--- config.mk ---
export PLATFORM = asap7
export DESIGN_NAME = accum_reg_flat
export DESIGN_NICKNAME = d
export VERILOG_FILES = /design/src/rtl/accum_reg_if.sv /design/src/rtl/accum_reg.sv /design/src/flat_wrapper.sv
export SDC_FILE = /design/constraint.sdc
export NUM_CORES = 1
export LEC_CHECK = 0
export BUFFER_PORTS_ARGS = -buffer_cell BUFx2_ASAP7_75t_R
export CORE_UTILIZATION = 52
export CORNER = TC
export CTS_CLUSTER_DIAMETER = 25
export DETAILED_ROUTE_END_ITERATION = 10
export PLACE_DENSITY = 0.83
export RECOVER_POWER = 25
export SLEW_MARGIN = 0
export SYNTH_ARGS = -nofsm -noshare
export SYNTH_HDL_FRONTEND = slang
export SYNTH_SLANG_ARGS = --single-unit
--- constraint.sdc ---
# times in ps, capacitances in fF
create_clock -name Clk -period 280 [get_ports Clk]
set_input_delay 28 -clock Clk [delete_from_list [all_inputs] [get_ports Clk]]
set_output_delay 28 -clock Clk [all_outputs]
set_load 0.5 [all_outputs]
--- src/rtl/accum_reg_if.sv ---
// rtl/accum_reg_if.sv - accumulator operand/command and result bundle
interface accum_reg_if #(
    parameter int W  = 8,
    parameter int CW = 4
);
    logic          En;
    logic          Sub;
    logic          Load;
    logic          Clear;
    logic [W-1:0]  D;
    logic [W-1:0]  Q;
    logic          Cout;
    logic          Ovf;
    logic          Valid;
    logic [CW-1:0] Count;

    // Driver side: issues commands and operands, observes results
    modport master (
        output En, Sub, Load, Clear, D,
        input  Q, Cout, Ovf, Valid, Count
    );

    // Accumulator side
    modport slave (
        input  En, Sub, Load, Clear, D,
        output Q, Cout, Ovf, Valid, Count
    );
endinterface

--- src/rtl/accum_reg.sv ---
// rtl/accum_reg.sv - registered W-bit accumulator with carry/borrow, sticky overflow and op count (option: ACCUM_SATURATE_EN)
module accum_reg #(
    parameter int W  = 8,
    parameter int CW = 4
) (
    input  logic        Clk,
    input  logic        R,
    accum_reg_if.slave  bus
);
    logic [W-1:0]  q_r;
    logic          cout_r;
    logic          ovf_r;
    logic          valid_r;
    logic [CW-1:0] count_r;

    logic [W:0]    sum_ext;
    logic [W-1:0]  diff;
    logic          borrow;
    logic [W-1:0]  add_q;
    logic [W-1:0]  sub_q;
    logic [CW-1:0] count_inc;

    // Arithmetic results and saturating counter increment for this cycle
    always_comb begin
        sum_ext   = {1'b0, q_r} + {1'b0, bus.D};
        diff      = q_r - bus.D;
        borrow    = (q_r < bus.D);
`ifdef ACCUM_SATURATE_EN
        add_q     = sum_ext[W] ? {W{1'b1}} : sum_ext[W-1:0];
        sub_q     = borrow ? {W{1'b0}} : diff;
`else
        add_q     = sum_ext[W-1:0];
        sub_q     = diff;
`endif
        count_inc = (&count_r) ? count_r : count_r + 1'b1;
    end

    // State update with priority Clear > Load > En > hold
    always_ff @(posedge Clk or negedge R) begin
        if (!R) begin
            q_r     <= '0;
            cout_r  <= 1'b0;
            ovf_r   <= 1'b0;
            valid_r <= 1'b0;
            count_r <= '0;
        end else if (bus.Clear) begin
            q_r     <= '0;
            cout_r  <= 1'b0;
            ovf_r   <= 1'b0;
            valid_r <= 1'b1;
            count_r <= '0;
        end else if (bus.Load) begin
            q_r     <= bus.D;
            cout_r  <= 1'b0;
            valid_r <= 1'b1;
            count_r <= count_inc;
        end else if (bus.En) begin
            if (bus.Sub) begin
                q_r    <= sub_q;
                cout_r <= borrow;
                ovf_r  <= ovf_r | borrow;
            end else begin
                q_r    <= add_q;
                cout_r <= sum_ext[W];
                ovf_r  <= ovf_r | sum_ext[W];
            end
            valid_r <= 1'b1;
            count_r <= count_inc;
        end else begin
            valid_r <= 1'b0;
        end
    end

    assign bus.Q     = q_r;
    assign bus.Cout  = cout_r;
    assign bus.Ovf   = ovf_r;
    assign bus.Valid = valid_r;
    assign bus.Count = count_r;
endmodule

--- src/flat_wrapper.sv ---
// flat-port wrapper written by rule: the top's interface ports become plain ports
module accum_reg_flat 
#(
    parameter int W  = 8,
    parameter int CW = 4
)
  (Clk, R, bus_En, bus_Sub, bus_Load, bus_Clear, bus_D, bus_Q, bus_Cout, bus_Ovf, bus_Valid, bus_Count);
  accum_reg_if #(.W(W), .CW(CW)) bus_i ();
  input  logic Clk;
  input  logic R;
  input wire logic [$bits(bus_i.En)-1:0] bus_En;
  input wire logic [$bits(bus_i.Sub)-1:0] bus_Sub;
  input wire logic [$bits(bus_i.Load)-1:0] bus_Load;
  input wire logic [$bits(bus_i.Clear)-1:0] bus_Clear;
  input wire logic [$bits(bus_i.D)-1:0] bus_D;
  output wire logic [$bits(bus_i.Q)-1:0] bus_Q;
  output wire logic [$bits(bus_i.Cout)-1:0] bus_Cout;
  output wire logic [$bits(bus_i.Ovf)-1:0] bus_Ovf;
  output wire logic [$bits(bus_i.Valid)-1:0] bus_Valid;
  output wire logic [$bits(bus_i.Count)-1:0] bus_Count;
  assign bus_i.En = bus_En;
  assign bus_i.Sub = bus_Sub;
  assign bus_i.Load = bus_Load;
  assign bus_i.Clear = bus_Clear;
  assign bus_i.D = bus_D;
  assign bus_Q = bus_i.Q;
  assign bus_Cout = bus_i.Cout;
  assign bus_Ovf = bus_i.Ovf;
  assign bus_Valid = bus_i.Valid;
  assign bus_Count = bus_i.Count;
  accum_reg #(.W(W), .CW(CW)) u_core (.Clk(Clk), .R(R), .bus(bus_i));
endmodule
==> results of run 1 <==
==> per-layer routing <==
layer	global-route usage [%]	routed length (µm)
M5	2.06	15
M3	19.4	285
M7	0	0
M4	2.18	65
M2	19.0	179
M6	0	0
==> worst max-delay path by stage <==
stage,start,end,cells past startpoint,slack (ps)
3_5_place_dp,u_core.bus.Q[0],u_core.bus.Q[6],10,-20
4_1_cts,u_core.bus.Q[0],u_core.bus.Q[6],9,-22
2_1_floorplan,u_core.bus.Q[0],u_core.bus.Q[6],10,-26
5_1_grt,u_core.bus.Q[0],u_core.bus.Q[6],10,-31
6_report,u_core.bus.Q[1],u_core.bus.Q[7],8,-21
3_3_place_gp,u_core.bus.Q[0],u_core.bus.Q[6],10,-17
==> cell type report <==
type | instances | area (µm²)
Multi-Input combinational cell | 147 | 15.6
Clock buffer | 3 | 0.219
Tap cell | 48 | 1.40
Clock inverter | 1 | 0.0875
Inverter | 34 | 1.59
Sequential cell | 15 | 5.69
Timing Repair Buffer | 55 | 4.43
Tie cell | 15 | 0.656
Fill cell | 247 | 14.1
==> cell families (layout without fill, tap and decap cells) <==
group                      count (synthesis)  after routing  synth area share [%]
and+or+nand+nor                           68             68                  26.1
other                                      1             15                 0.181
buffers and inverters                     49             93                  11.9
xor gates and xnor gates                   3              3                  2.05
AOI/OAI and AO/OA                         70             70                  32.4
adders and majority gates                  6              6                  3.86
DFF                                       15             15                  23.6
==> synthesized netlist by cell type, types with 6 or more instances <==
master,instances
NAND2x1,10
DFFASRHQNx1,15
BUFx2,11
OA211x2,6
INVx1,29
AO32x1,6
AND2x2,13
OA21x2,13
OR2x2,7
NOR2x1,6
AND3x1,10
AO21x1,20
OR4x1,7
OR3x1,6
==> flip-flops by register name, indices dropped and copies added, names as in the netlist <==
register / cells
u_core.bus.Valid: 1
u_core.bus.Q: 8
u_core.bus.Cout: 1
u_core.bus.Ovf: 1
u_core.bus.Count: 4
==> worst reg2reg max path: cells and delay by family (launching register included) <==
family                 cells  stage delay (ps)
AOI/OAI and AO/OA          6              164
buffers and inverters      1               29
DFF                        1               79
and+or+nand+nor            1               26
==> through the flow <==
step	util, %	hold slack (ps)	total power [mW]	setup WS (ps)
after floorplan	-	6.84	0.152	-25.9
after global placement	66.1	38.7	0.178	-17.0
after detailed placement	66.1	38.8	0.180	-20.5
after CTS	67.6	1.29	0.219	-22.3
after global routing	67.8	1.81	0.227	-30.7
final	67.8	1.64	0.220	-21.2
==> report_power, final <==
group	switching [mW]	total [mW]	internal [mW]	leakage, nW
clock	0.0260	0.0388	0.0129	0.307
sequential	0.00785	0.0599	0.0521	2.40
combinational	0.0580	0.121	0.0633	19.6
total	0.0918	0.220	0.128	22.3
==> repair_timing <==
action | 4_1_cts | 5_1_grt
pin swaps | 16 | 11
gates resized for setup | 1 | 0
setup endpoints to repair | 8 | 8
endpoints found under the hold margin | 15 | 0
setup buffers | 2 | 1
hold buffers | 2 | 0
==> metrics.md, run 1 <==
| Metric | Value |
|---|---|
| Area enclosed by the die boundary | `77.7 µm²` |
| Clock buffer count from CTS | `3` |
| Number of buffers added on ports | `28` |
| Post-Synthesis Cell Area | `24.1 µm²` |
| Die width | `8.81 µm` |
| CP dominant cell by count | `AO21x1` |
| Global-route usage over all layers | `8.87%` |
| Cells after Synth | `212` |
| Starting density of the core | `55.2%` |
| Max VDD drop | `0.00182 V` |
| Number of nets with antenna violations after detailed routing | `0` |
| Leakage Power | `22.3 nW` |
| First-pass DRT Iterations | `3` |
| DR vias/cell | `6.96` |
| Highest net fanout along the worst path | `5` |
| Commonest non-fill, non-tap cell in the layout | `BUFx2` |
| Data required, critical path | `323 ps` |
| Sort of element at the end of the critical path | `flop` |
| Slowest stage cell on the critical path | `DFFASRHQNx1` |
| Clock tree from TritonCTS | `built` |
| CTS max path bufs | `2` |
| Post-synthesis cell type with the largest combined area | `DFFASRHQNx1` |
| Number of standard cells in the layout, taps in and fillers out | `318` |
| Syn avg cell area | `0.114 µm²` |
| Clock latency reported for the late side of the worst-skew pair | `47 ps` |
| Number of synthesized register bits | `15` |
| First-pass GRT wire length | `889 µm` |
| Worst setup slack after layout | `-21.2 ps` |
| Post-DP HPWL | `410 µm` |
| H-tree levels | `1` |
| Share of post-route cells with drive strength above 1 | `42.2%` |
| Via count of the first global-routing pass | `1,944` |
| Slew Viols, Final | `0` |
| Area growth, synth to finish | `22.9%` |
| Total via count after detailed routing | `2,214` |
| End of the worst register-to-register path | `u_core.bus.Q[7]` |
| Relative max-transition margin | `78.0%` |
| Cell types occupying the most area after synthesis | `DFFASRHQNx1 24%, AO21x1 7.2%, OA21x2 5.5%` |
| Number of placement rows | `24` |
| Ant. Diodes | `0` |
| Distinct cells, synth | `36` |
| Critical path cell sequence | `BUFx6f > OA211x2 > OA22x2 > AO21x1 > AO21x1 > AO22x1 > OA21x2 > OR3x1` |
| # Max-Cap Violations | `0` |
| Class of the most critical setup path | `reg -> reg` |
| R2r setup slk | `-21 ps` |
| Global placement routability congestion | `0.500` |
| Crit share post-route | `108%` |
| Class of the tightest hold or removal check | `in -> reg` |
| Combined buffer and inverter count along the critical path | `1` |
| Final number of setup-violating endpoints | `8` |
| CP startpoint kind | `flop` |
| Number of cells on the worst reg-to-reg path | `8` |
| Height of the chip | `8.81 µm` |
| Yosys warnings | `1` |
| Synth Flop Type | `DFFASRHQNx1` |
| Family with the most delay on the worst path | `compound AO/OA/AOI/OAI gates` |
| Maximum clock rate | `3320 MHz` |
| Placed Instance Area | `28.9 µm²` |
| Portion of the post-synthesis area used by sequential elements | `23.6%` |
| Delay of the slowest cell on the worst path | `79 ps` |
| Clock-pin slew on the worst setup and hold paths | `36 ps` |
| Power per unit of standard cell area | `7420 mW/mm²` |
| Number of instances in the placed design | `309` |
| Aggregate routed wire length | `545 µm` |
| Total gr overflow | `0` |
| Final setup skew | `4.67 ps` |
| Number of sinks driven by the clock tree | `15` |
| Detailed Route Iter0 Violations | `65` |
| Status | `finished, violations left` |
| Launch point of the worst reg-to-reg path | `u_core.bus.Q[1]` |
| Async set or reset register ratio after synthesis | `100%` |
| Number of nets at the end of the flow | `287` |
| Core footprint | `43.7 µm²` |
| Unrepaired setup endpoints after global routing | `yes` |
| Final min period | `301 ps` |
| Largest net degree at the start of global routing | `19` |
| WL per Instance | `1.71 µm` |
| Post-detailed-route DRC marker count | `0` |
| CP Data Arrival Time | `345 ps` |
| WHS Endpoint | `u_core.bus.Ovf` |
| Cell area after layout | `29.7 µm²` |
| Final hold violation count | `0` |
| I/O pins | `29` |
| Root Driver | `BUFx2` |
| Area share of the largest cell type after synthesis | `23.6%` |
| Cell depth of the worst min-delay path | `2` |
| Commonest cells after routing, fill and taps aside | `33 x BUFx2, 28 x INVx1, 24 x BUFx3` |
| Total Negative Setup Slacks | `-127 ps` |
| Transition time of the tightest slew-check pin | `70.5 ps` |
| Violated checks | `negative setup slack` |
| Hold path start | `bus_Clear` |
Power figures use the tool's default switching activity.
==> run 2, diff against run 1 <==
CTS_CLUSTER_SIZE = 28   (was unset)
REMOVE_ABC_BUFFERS = 1   (was unset)
==> run 2 against run 1 <==
  * Critical path type unchanged
  * Largest power group unchanged
  * Sequential share of layout area fell by 0.16 points
  * Global-route usage fell by 0.28 points
  * Hold slack improved by 11 ps
  * First-iteration DRC count rose by 3.1%
  * Via count fell by 1.8%
  * The flow still finishes with violations (negative setup slack)
  * Design area rose by 0.84%
  * Total power rose by 0.98%
  * Combinational power barely moved
  * Register-to-register slack got worse by 15 ps
==> metrics.md, run 2 (synthesis results as in run 1) <==
| Metric | Value |
|---|---|
| Status | `finished, violations left` |
| Violated checks | `negative setup slack` |
| Routed wire length on M3 | `269 µm` |
| Clock tree from TritonCTS | `built` |
| Unrepaired setup endpoints after global routing | `yes` |
| Largest net degree at the start of global routing | `19` |
| Aggregate routed wire length | `536 µm` |
| Starting density of the core | `55.2%` |
| Worst slack, placed | `-35.2 ps` |
| Worst setup slack after layout | `-36.1 ps` |
| Number of sinks driven by the clock tree | `15` |
| Number of buffers added on ports | `28` |
| Detailed Route Iter0 Violations | `67` |
| M4 Wirelength | `63 µm` |
| Sort of element at the end of the critical path | `flop` |
| Share of post-route cells with drive strength above 1 | `43.2%` |
| H-tree levels | `1` |
| Leakage Power | `22.6 nW` |
| Root Driver | `BUFx2` |
| Power Total | `222 µW` |
| Transition time of the tightest slew-check pin | `73.2 ps` |
| Max reg flops | `8` |
| Area growth, synth to finish | `23.9%` |
| Relative max-transition margin | `77.1%` |
| Class of the most critical setup path | `reg -> reg` |
| Total gr overflow | `0` |
| CP startpoint kind | `flop` |
| Clock latency reported for the late side of the worst-skew pair | `47 ps` |
| I/O pins | `29` |
| Post-detailed-route DRC marker count | `0` |
| Final number of setup-violating endpoints | `8` |
| Layout Utilization | `68.4%` |
| Crit share post-route | `113%` |
| Total via count after detailed routing | `2,175` |
| Highest net fanout along the worst path | `4` |
| Delay of the slowest cell on the worst path | `73 ps` |
| First-pass DRT Iterations | `3` |
| Clock buffer count from CTS | `3` |
| Number of nets with antenna violations after detailed routing | `0` |
| WL per Instance | `1.67 µm` |
| Commonest non-fill, non-tap cell in the layout | `BUFx2` |
| Logic depth of the worst path, buffers included | `10` |
| Global placement routability congestion | `0.522` |
| Post-DP HPWL | `396 µm` |
| Maximum clock rate | `3160 MHz` |
| Power per unit of standard cell area | `7430 mW/mm²` |
| Number of instances in the placed design | `310` |
| Total Negative Setup Slacks | `-175 ps` |
| R2r setup slk | `-36 ps` |
| End of the worst register-to-register path | `u_core.bus.Q[6]` |
| Commonest cells after routing, fill and taps aside | `34 x BUFx2, 29 x INVx1, 26 x BUFx3` |
| Data required, critical path | `323 ps` |
| Area enclosed by the die boundary | `77.7 µm²` |
| # Max-Cap Violations | `0` |
| Number of standard cells in the layout, taps in and fillers out | `321` |
| Height of the chip | `8.81 µm` |
| Final hold violation count | `0` |
| Combined buffer and inverter count along the critical path | `2` |
| CP Data Arrival Time | `359 ps` |
| Core footprint | `43.7 µm²` |
| DR vias/cell | `6.78` |
| Slowest stage cell on the critical path | `DFFASRHQNx1` |
| Final min period | `316 ps` |
| Wire length the detailed router placed on M2 | `190 µm` |
| First-pass GRT wire length | `862 µm` |
| Family with the most delay on the worst path | `simple AND/OR/NAND/NOR gates` |
| Die width | `8.81 µm` |
| Number of placement rows | `24` |
| Slew Viols, Final | `0` |
| CTS max path bufs | `2` |
| Max VDD drop | `0.00171 V` |
| Class of the tightest hold or removal check | `in -> async` |
| Ant. Diodes | `0` |
| Clock-pin slew on the worst setup and hold paths | `35 ps` |
| Via count of the first global-routing pass | `1,957` |
| Global-route usage over all layers | `8.59%` |
| Number of nets at the end of the flow | `290` |
| Final setup skew | `3.53 ps` |
| Number of cells on the worst reg-to-reg path | `10` |
| Launch point of the worst reg-to-reg path | `u_core.bus.Q[0]` |
| Critical path cell sequence | `INVx1 > AND2x2 > FAx1 > INVx1 > MAJx2 > AO221x1 > AND2x2 > AO21x1 > OA21x2 > OR4x1` |
==> run 2: worst max-delay path by stage <==
| stage | startpoint | end |
|---|---|---|
| finish | u_core.bus.Q[0] | u_core.bus.Q[6] |
| global route | u_core.bus.Q[0] | u_core.bus.Q[6] |
| CTS | u_core.bus.Q[0] | u_core.bus.Q[6] |
| detailed placement | u_core.bus.Q[0] | u_core.bus.Q[6] |
| global placement | u_core.bus.Q[0] | u_core.bus.Q[6] |
| floorplan | u_core.bus.Q[1] | u_core.bus.Q[6] |
==> run 2: per-stage QoR <==
step	hold slack, ps	cell area [µm²]
2_1_floorplan	6.84	23.5
3_3_place_gp	38.6	29.0
3_5_place_dp	39.2	29.0
4_1_cts	2.17	29.6
5_1_grt	13.3	29.9
6_report	12.7	29.9
==> run 2: power breakdown <==
part           internal [mW]  leakage (nW)  switching [mW]  total, mW
combinational         0.0647          19.9          0.0589      0.124
clock                 0.0129         0.307          0.0260     0.0388
sequential            0.0521          2.40         0.00755     0.0596
total                  0.130          22.6          0.0925      0.222
==> run 2: final cells by class <==
cell class              count  area (µm²)
tie cells                  15       0.656
repair buffers             58        4.68
well taps                  48        1.40
flip-flops and latches     15        5.69
inverters                  34        1.57
clock inverters             1      0.0875
clock buffers               3       0.219
multi-input cells         147        15.6
fillers                   250        13.8
==> run 2: layer usage <==
metal	share of wire, %	up-vias	track usage (%)
M3	50	142	17.3
M4	12	14	1.54
M5	2.2	0	2.45
M6	0	0	0
M1	-	849	-
M2	35	1170	20.2
M7	0	-	0
==> run 2: worst register-to-register path, stage delays in order (launching register included) <==
cell         delay [ps]
DFFASRHQNx1          73
INVx1                18
AND2x2               25
FAx1                 25
INVx1                13
MAJx2                29
AO221x1              29
AND2x2               21
AO21x1               26
OA21x2               20
OR4x1                33
==> run 2: timing repair <==
item	in CTS	in global routing
hold buffers	2	1
setup buffers	2	2
gates resized for setup	1	1
pin swaps	7	3
endpoints found under the hold margin	15	1
endpoints found under the setup margin	8	8
==> run 3, diff against run 2 <==
CORE_ASPECT_RATIO = 0.75   (was unset)
CORE_UTILIZATION = 58   (was 52)
PLACE_DENSITY = 0.87   (was 0.83)
clock period = 345 ps   (was 280 ps; I/O delays follow)
==> run 3 against run 2 <==
  * The flow now finishes without violations
  * Utilization rose by 0.47 points
  * Clock skew up 0.50 ps
  * Register-to-register slack improved by 53 ps
  * Sequential share of layout area is 1.7 points higher
  * Via count fell by 4.0%
  * First-iteration DRC count shrank 82%
  * Combinational power down 31%
  * Critical path type unchanged
  * Critical endpoint unchanged
  * Largest cell class unchanged
  * Largest power group unchanged
==> metrics.md, run 3 (synthesis results as in run 1) <==
| Metric | Value |
|---|---|
| Status | `finished, final reports clean` |
| Commonest cells after routing, fill and taps aside | `32 x BUFx2, 29 x INVx1, 20 x AO21x1` |
| R2r setup slk | `17 ps` |
| Slew Viols, Final | `0` |
| Post-detailed-route DRC marker count | `0` |
| Leakage Power | `19.6 nW` |
| Via count of the first global-routing pass | `1,826` |
| Global placement routability congestion | `0.519` |
| Max reg flops | `8` |
| H-tree levels | `1` |
| Clock latency reported for the late side of the worst-skew pair | `44 ps` |
| Launch point of the worst reg-to-reg path | `u_core.bus.Q[1]` |
| CTS max path bufs | `2` |
| Number of buffers added on ports | `28` |
| WL per Instance | `1.79 µm` |
| Total gr overflow | `0` |
| Final setup skew | `4.03 ps` |
| Number of sinks driven by the clock tree | `15` |
| Power per unit of standard cell area | `6360 mW/mm²` |
| Sort of element at the end of the critical path | `flop` |
| Max VDD drop | `0.00199 V` |
| Highest net fanout along the worst path | `7` |
| Register Area | `5.69 µm²` |
| Largest net degree at the start of global routing | `19` |
| Number of nets at the end of the flow | `265` |
| Hold-fix buffers at CTS | `1` |
| M4 Wirelength | `78 µm` |
| Unrepaired setup endpoints after global routing | `no` |
| Class of the tightest hold or removal check | `in -> async` |
| DR vias/cell | `7.25` |
| Final min period | `328 ps` |
| First-pass DRT Iterations | `2` |
| Commonest non-fill, non-tap cell in the layout | `BUFx2` |
| Wire length the detailed router placed on M2 | `184 µm` |
| Hold WS | `5.90 ps` |
| Relative max-transition margin | `74.3%` |
| Ant. Diodes | `0` |
| I/O pins | `29` |
| Source of the critical timing path | `u_core.bus.Q[1]` |
| Detailed Route Iter0 Violations | `12` |
| Fill cell count | `226` |
| Area growth, synth to finish | `14.0%` |
| CP Data Arrival Time | `369 ps` |
| Number of nets with antenna violations after detailed routing | `0` |
| First-pass GRT wire length | `842 µm` |
| CP startpoint kind | `flop` |
| # Max-Cap Violations | `0` |
| Clock-pin slew on the worst setup and hold paths | `30 ps` |
| Power Total | `175 µW` |
| Global-route usage over all layers | `8.94%` |
| Area enclosed by the die boundary | `71.7 µm²` |
| Height of the chip | `7.59 µm` |
| Data required, critical path | `386 ps` |
| Clock tree from TritonCTS | `built` |
| Post-DP HPWL | `385 µm` |
| Clock buffer count from CTS | `3` |
| Total via count after detailed routing | `2,088` |
| Share of post-route cells with drive strength above 1 | `36.7%` |
| Multi-input gate area | `15.5 µm²` |
| Post CTS Setup Buffer Count | `0` |
| Final hold violation count | `0` |
| Number of standard cells in the layout, taps in and fillers out | `288` |
| Number of gates resized after cts | `0` |
| Core footprint | `39.9 µm²` |
| Maximum clock rate | `3050 MHz` |
| Root Driver | `BUFx2` |
| Number of instances in the placed design | `283` |
| Number of placement rows | `20` |
| Aggregate routed wire length | `515 µm` |
| Transition time of the tightest slew-check pin | `82.1 ps` |
| Total Negative Setup Slacks | `0 ps` |
| Die width | `9.45 µm` |
| Routed wire length on M3 | `243 µm` |
| Final number of setup-violating endpoints | `0` |
| Starting density of the core | `60.4%` |
| Crit share post-route | `95.2%` |
| Class of the most critical setup path | `reg -> reg` |
run 3: changes by cell type in the layout (fill, tap and decap cells not counted):
cell,delta
BUFx3,-22
AO22x2,-1
BUFx6f,-1
BUFx2,-2
NAND2x1,+1
BUFx10,+1
INVx4,-1
AO22x1,+1
NAND2x2,-1
run 3: stage by stage:
step | instance area, µm² | setup slack [ps] | util [%]
after global routing | 27.5 | 6.43 | 68.9
after global placement | 27.0 | 26.5 | 67.6
final | 27.5 | 16.7 | 68.9
after floorplan | 23.5 | 34.5 | -
after CTS | 27.5 | 17.3 | 68.9
after detailed placement | 27.0 | 21.2 | 67.6
run 3: layout make-up:
type	count	area share (%)
clock buffers	4	1.54
inverters	34	5.72
multi-input cells	147	56.5
flip-flops and latches	15	20.7
well taps	40	4.24
tie cells	15	2.38
repair buffers	33	8.96
run 3: worst max-delay path: stages, from the launching register on:
cell and delay [ps]:
DFFASRHQNx1 87, INVx1 29, FAx1 32, INVx1 16
MAJx2 32, AO221x1 29, AND2x2 23, AO21x1 25
OA21x2 20, OR4x1 32
run 3: path summary, 6_finish.rpt:
| check | endpoint | depth (start not counted) |
|---|---|---|
| setup reg to reg | u_core.bus.Q[6] | 9 |
| min in group Clk | u_core.bus.Ovf | 2 |
| hold reg to reg | u_core.bus.Ovf | 1 |
| max in group asynchronous | u_core.bus.Q[3] | 2 |
| setup / recovery | u_core.bus.Q[6] | 9 |
| hold / removal | u_core.bus.Valid | 2 |
run 3: report_power, final:
group	total (mW)	internal (mW)	switching (mW)
registers	0.0510	0.0424	0.00863
clock network	0.0385	0.0211	0.0174
logic	0.0856	0.0431	0.0425
total	0.175	0.107	0.0685
run 3: routing by layer:
metal	share of wire (%)	track usage, %
M3	47	17.6
M2	36	21.6
M4	15	3.05
M6	0	0
M5	1.7	1.32
M7	0	0
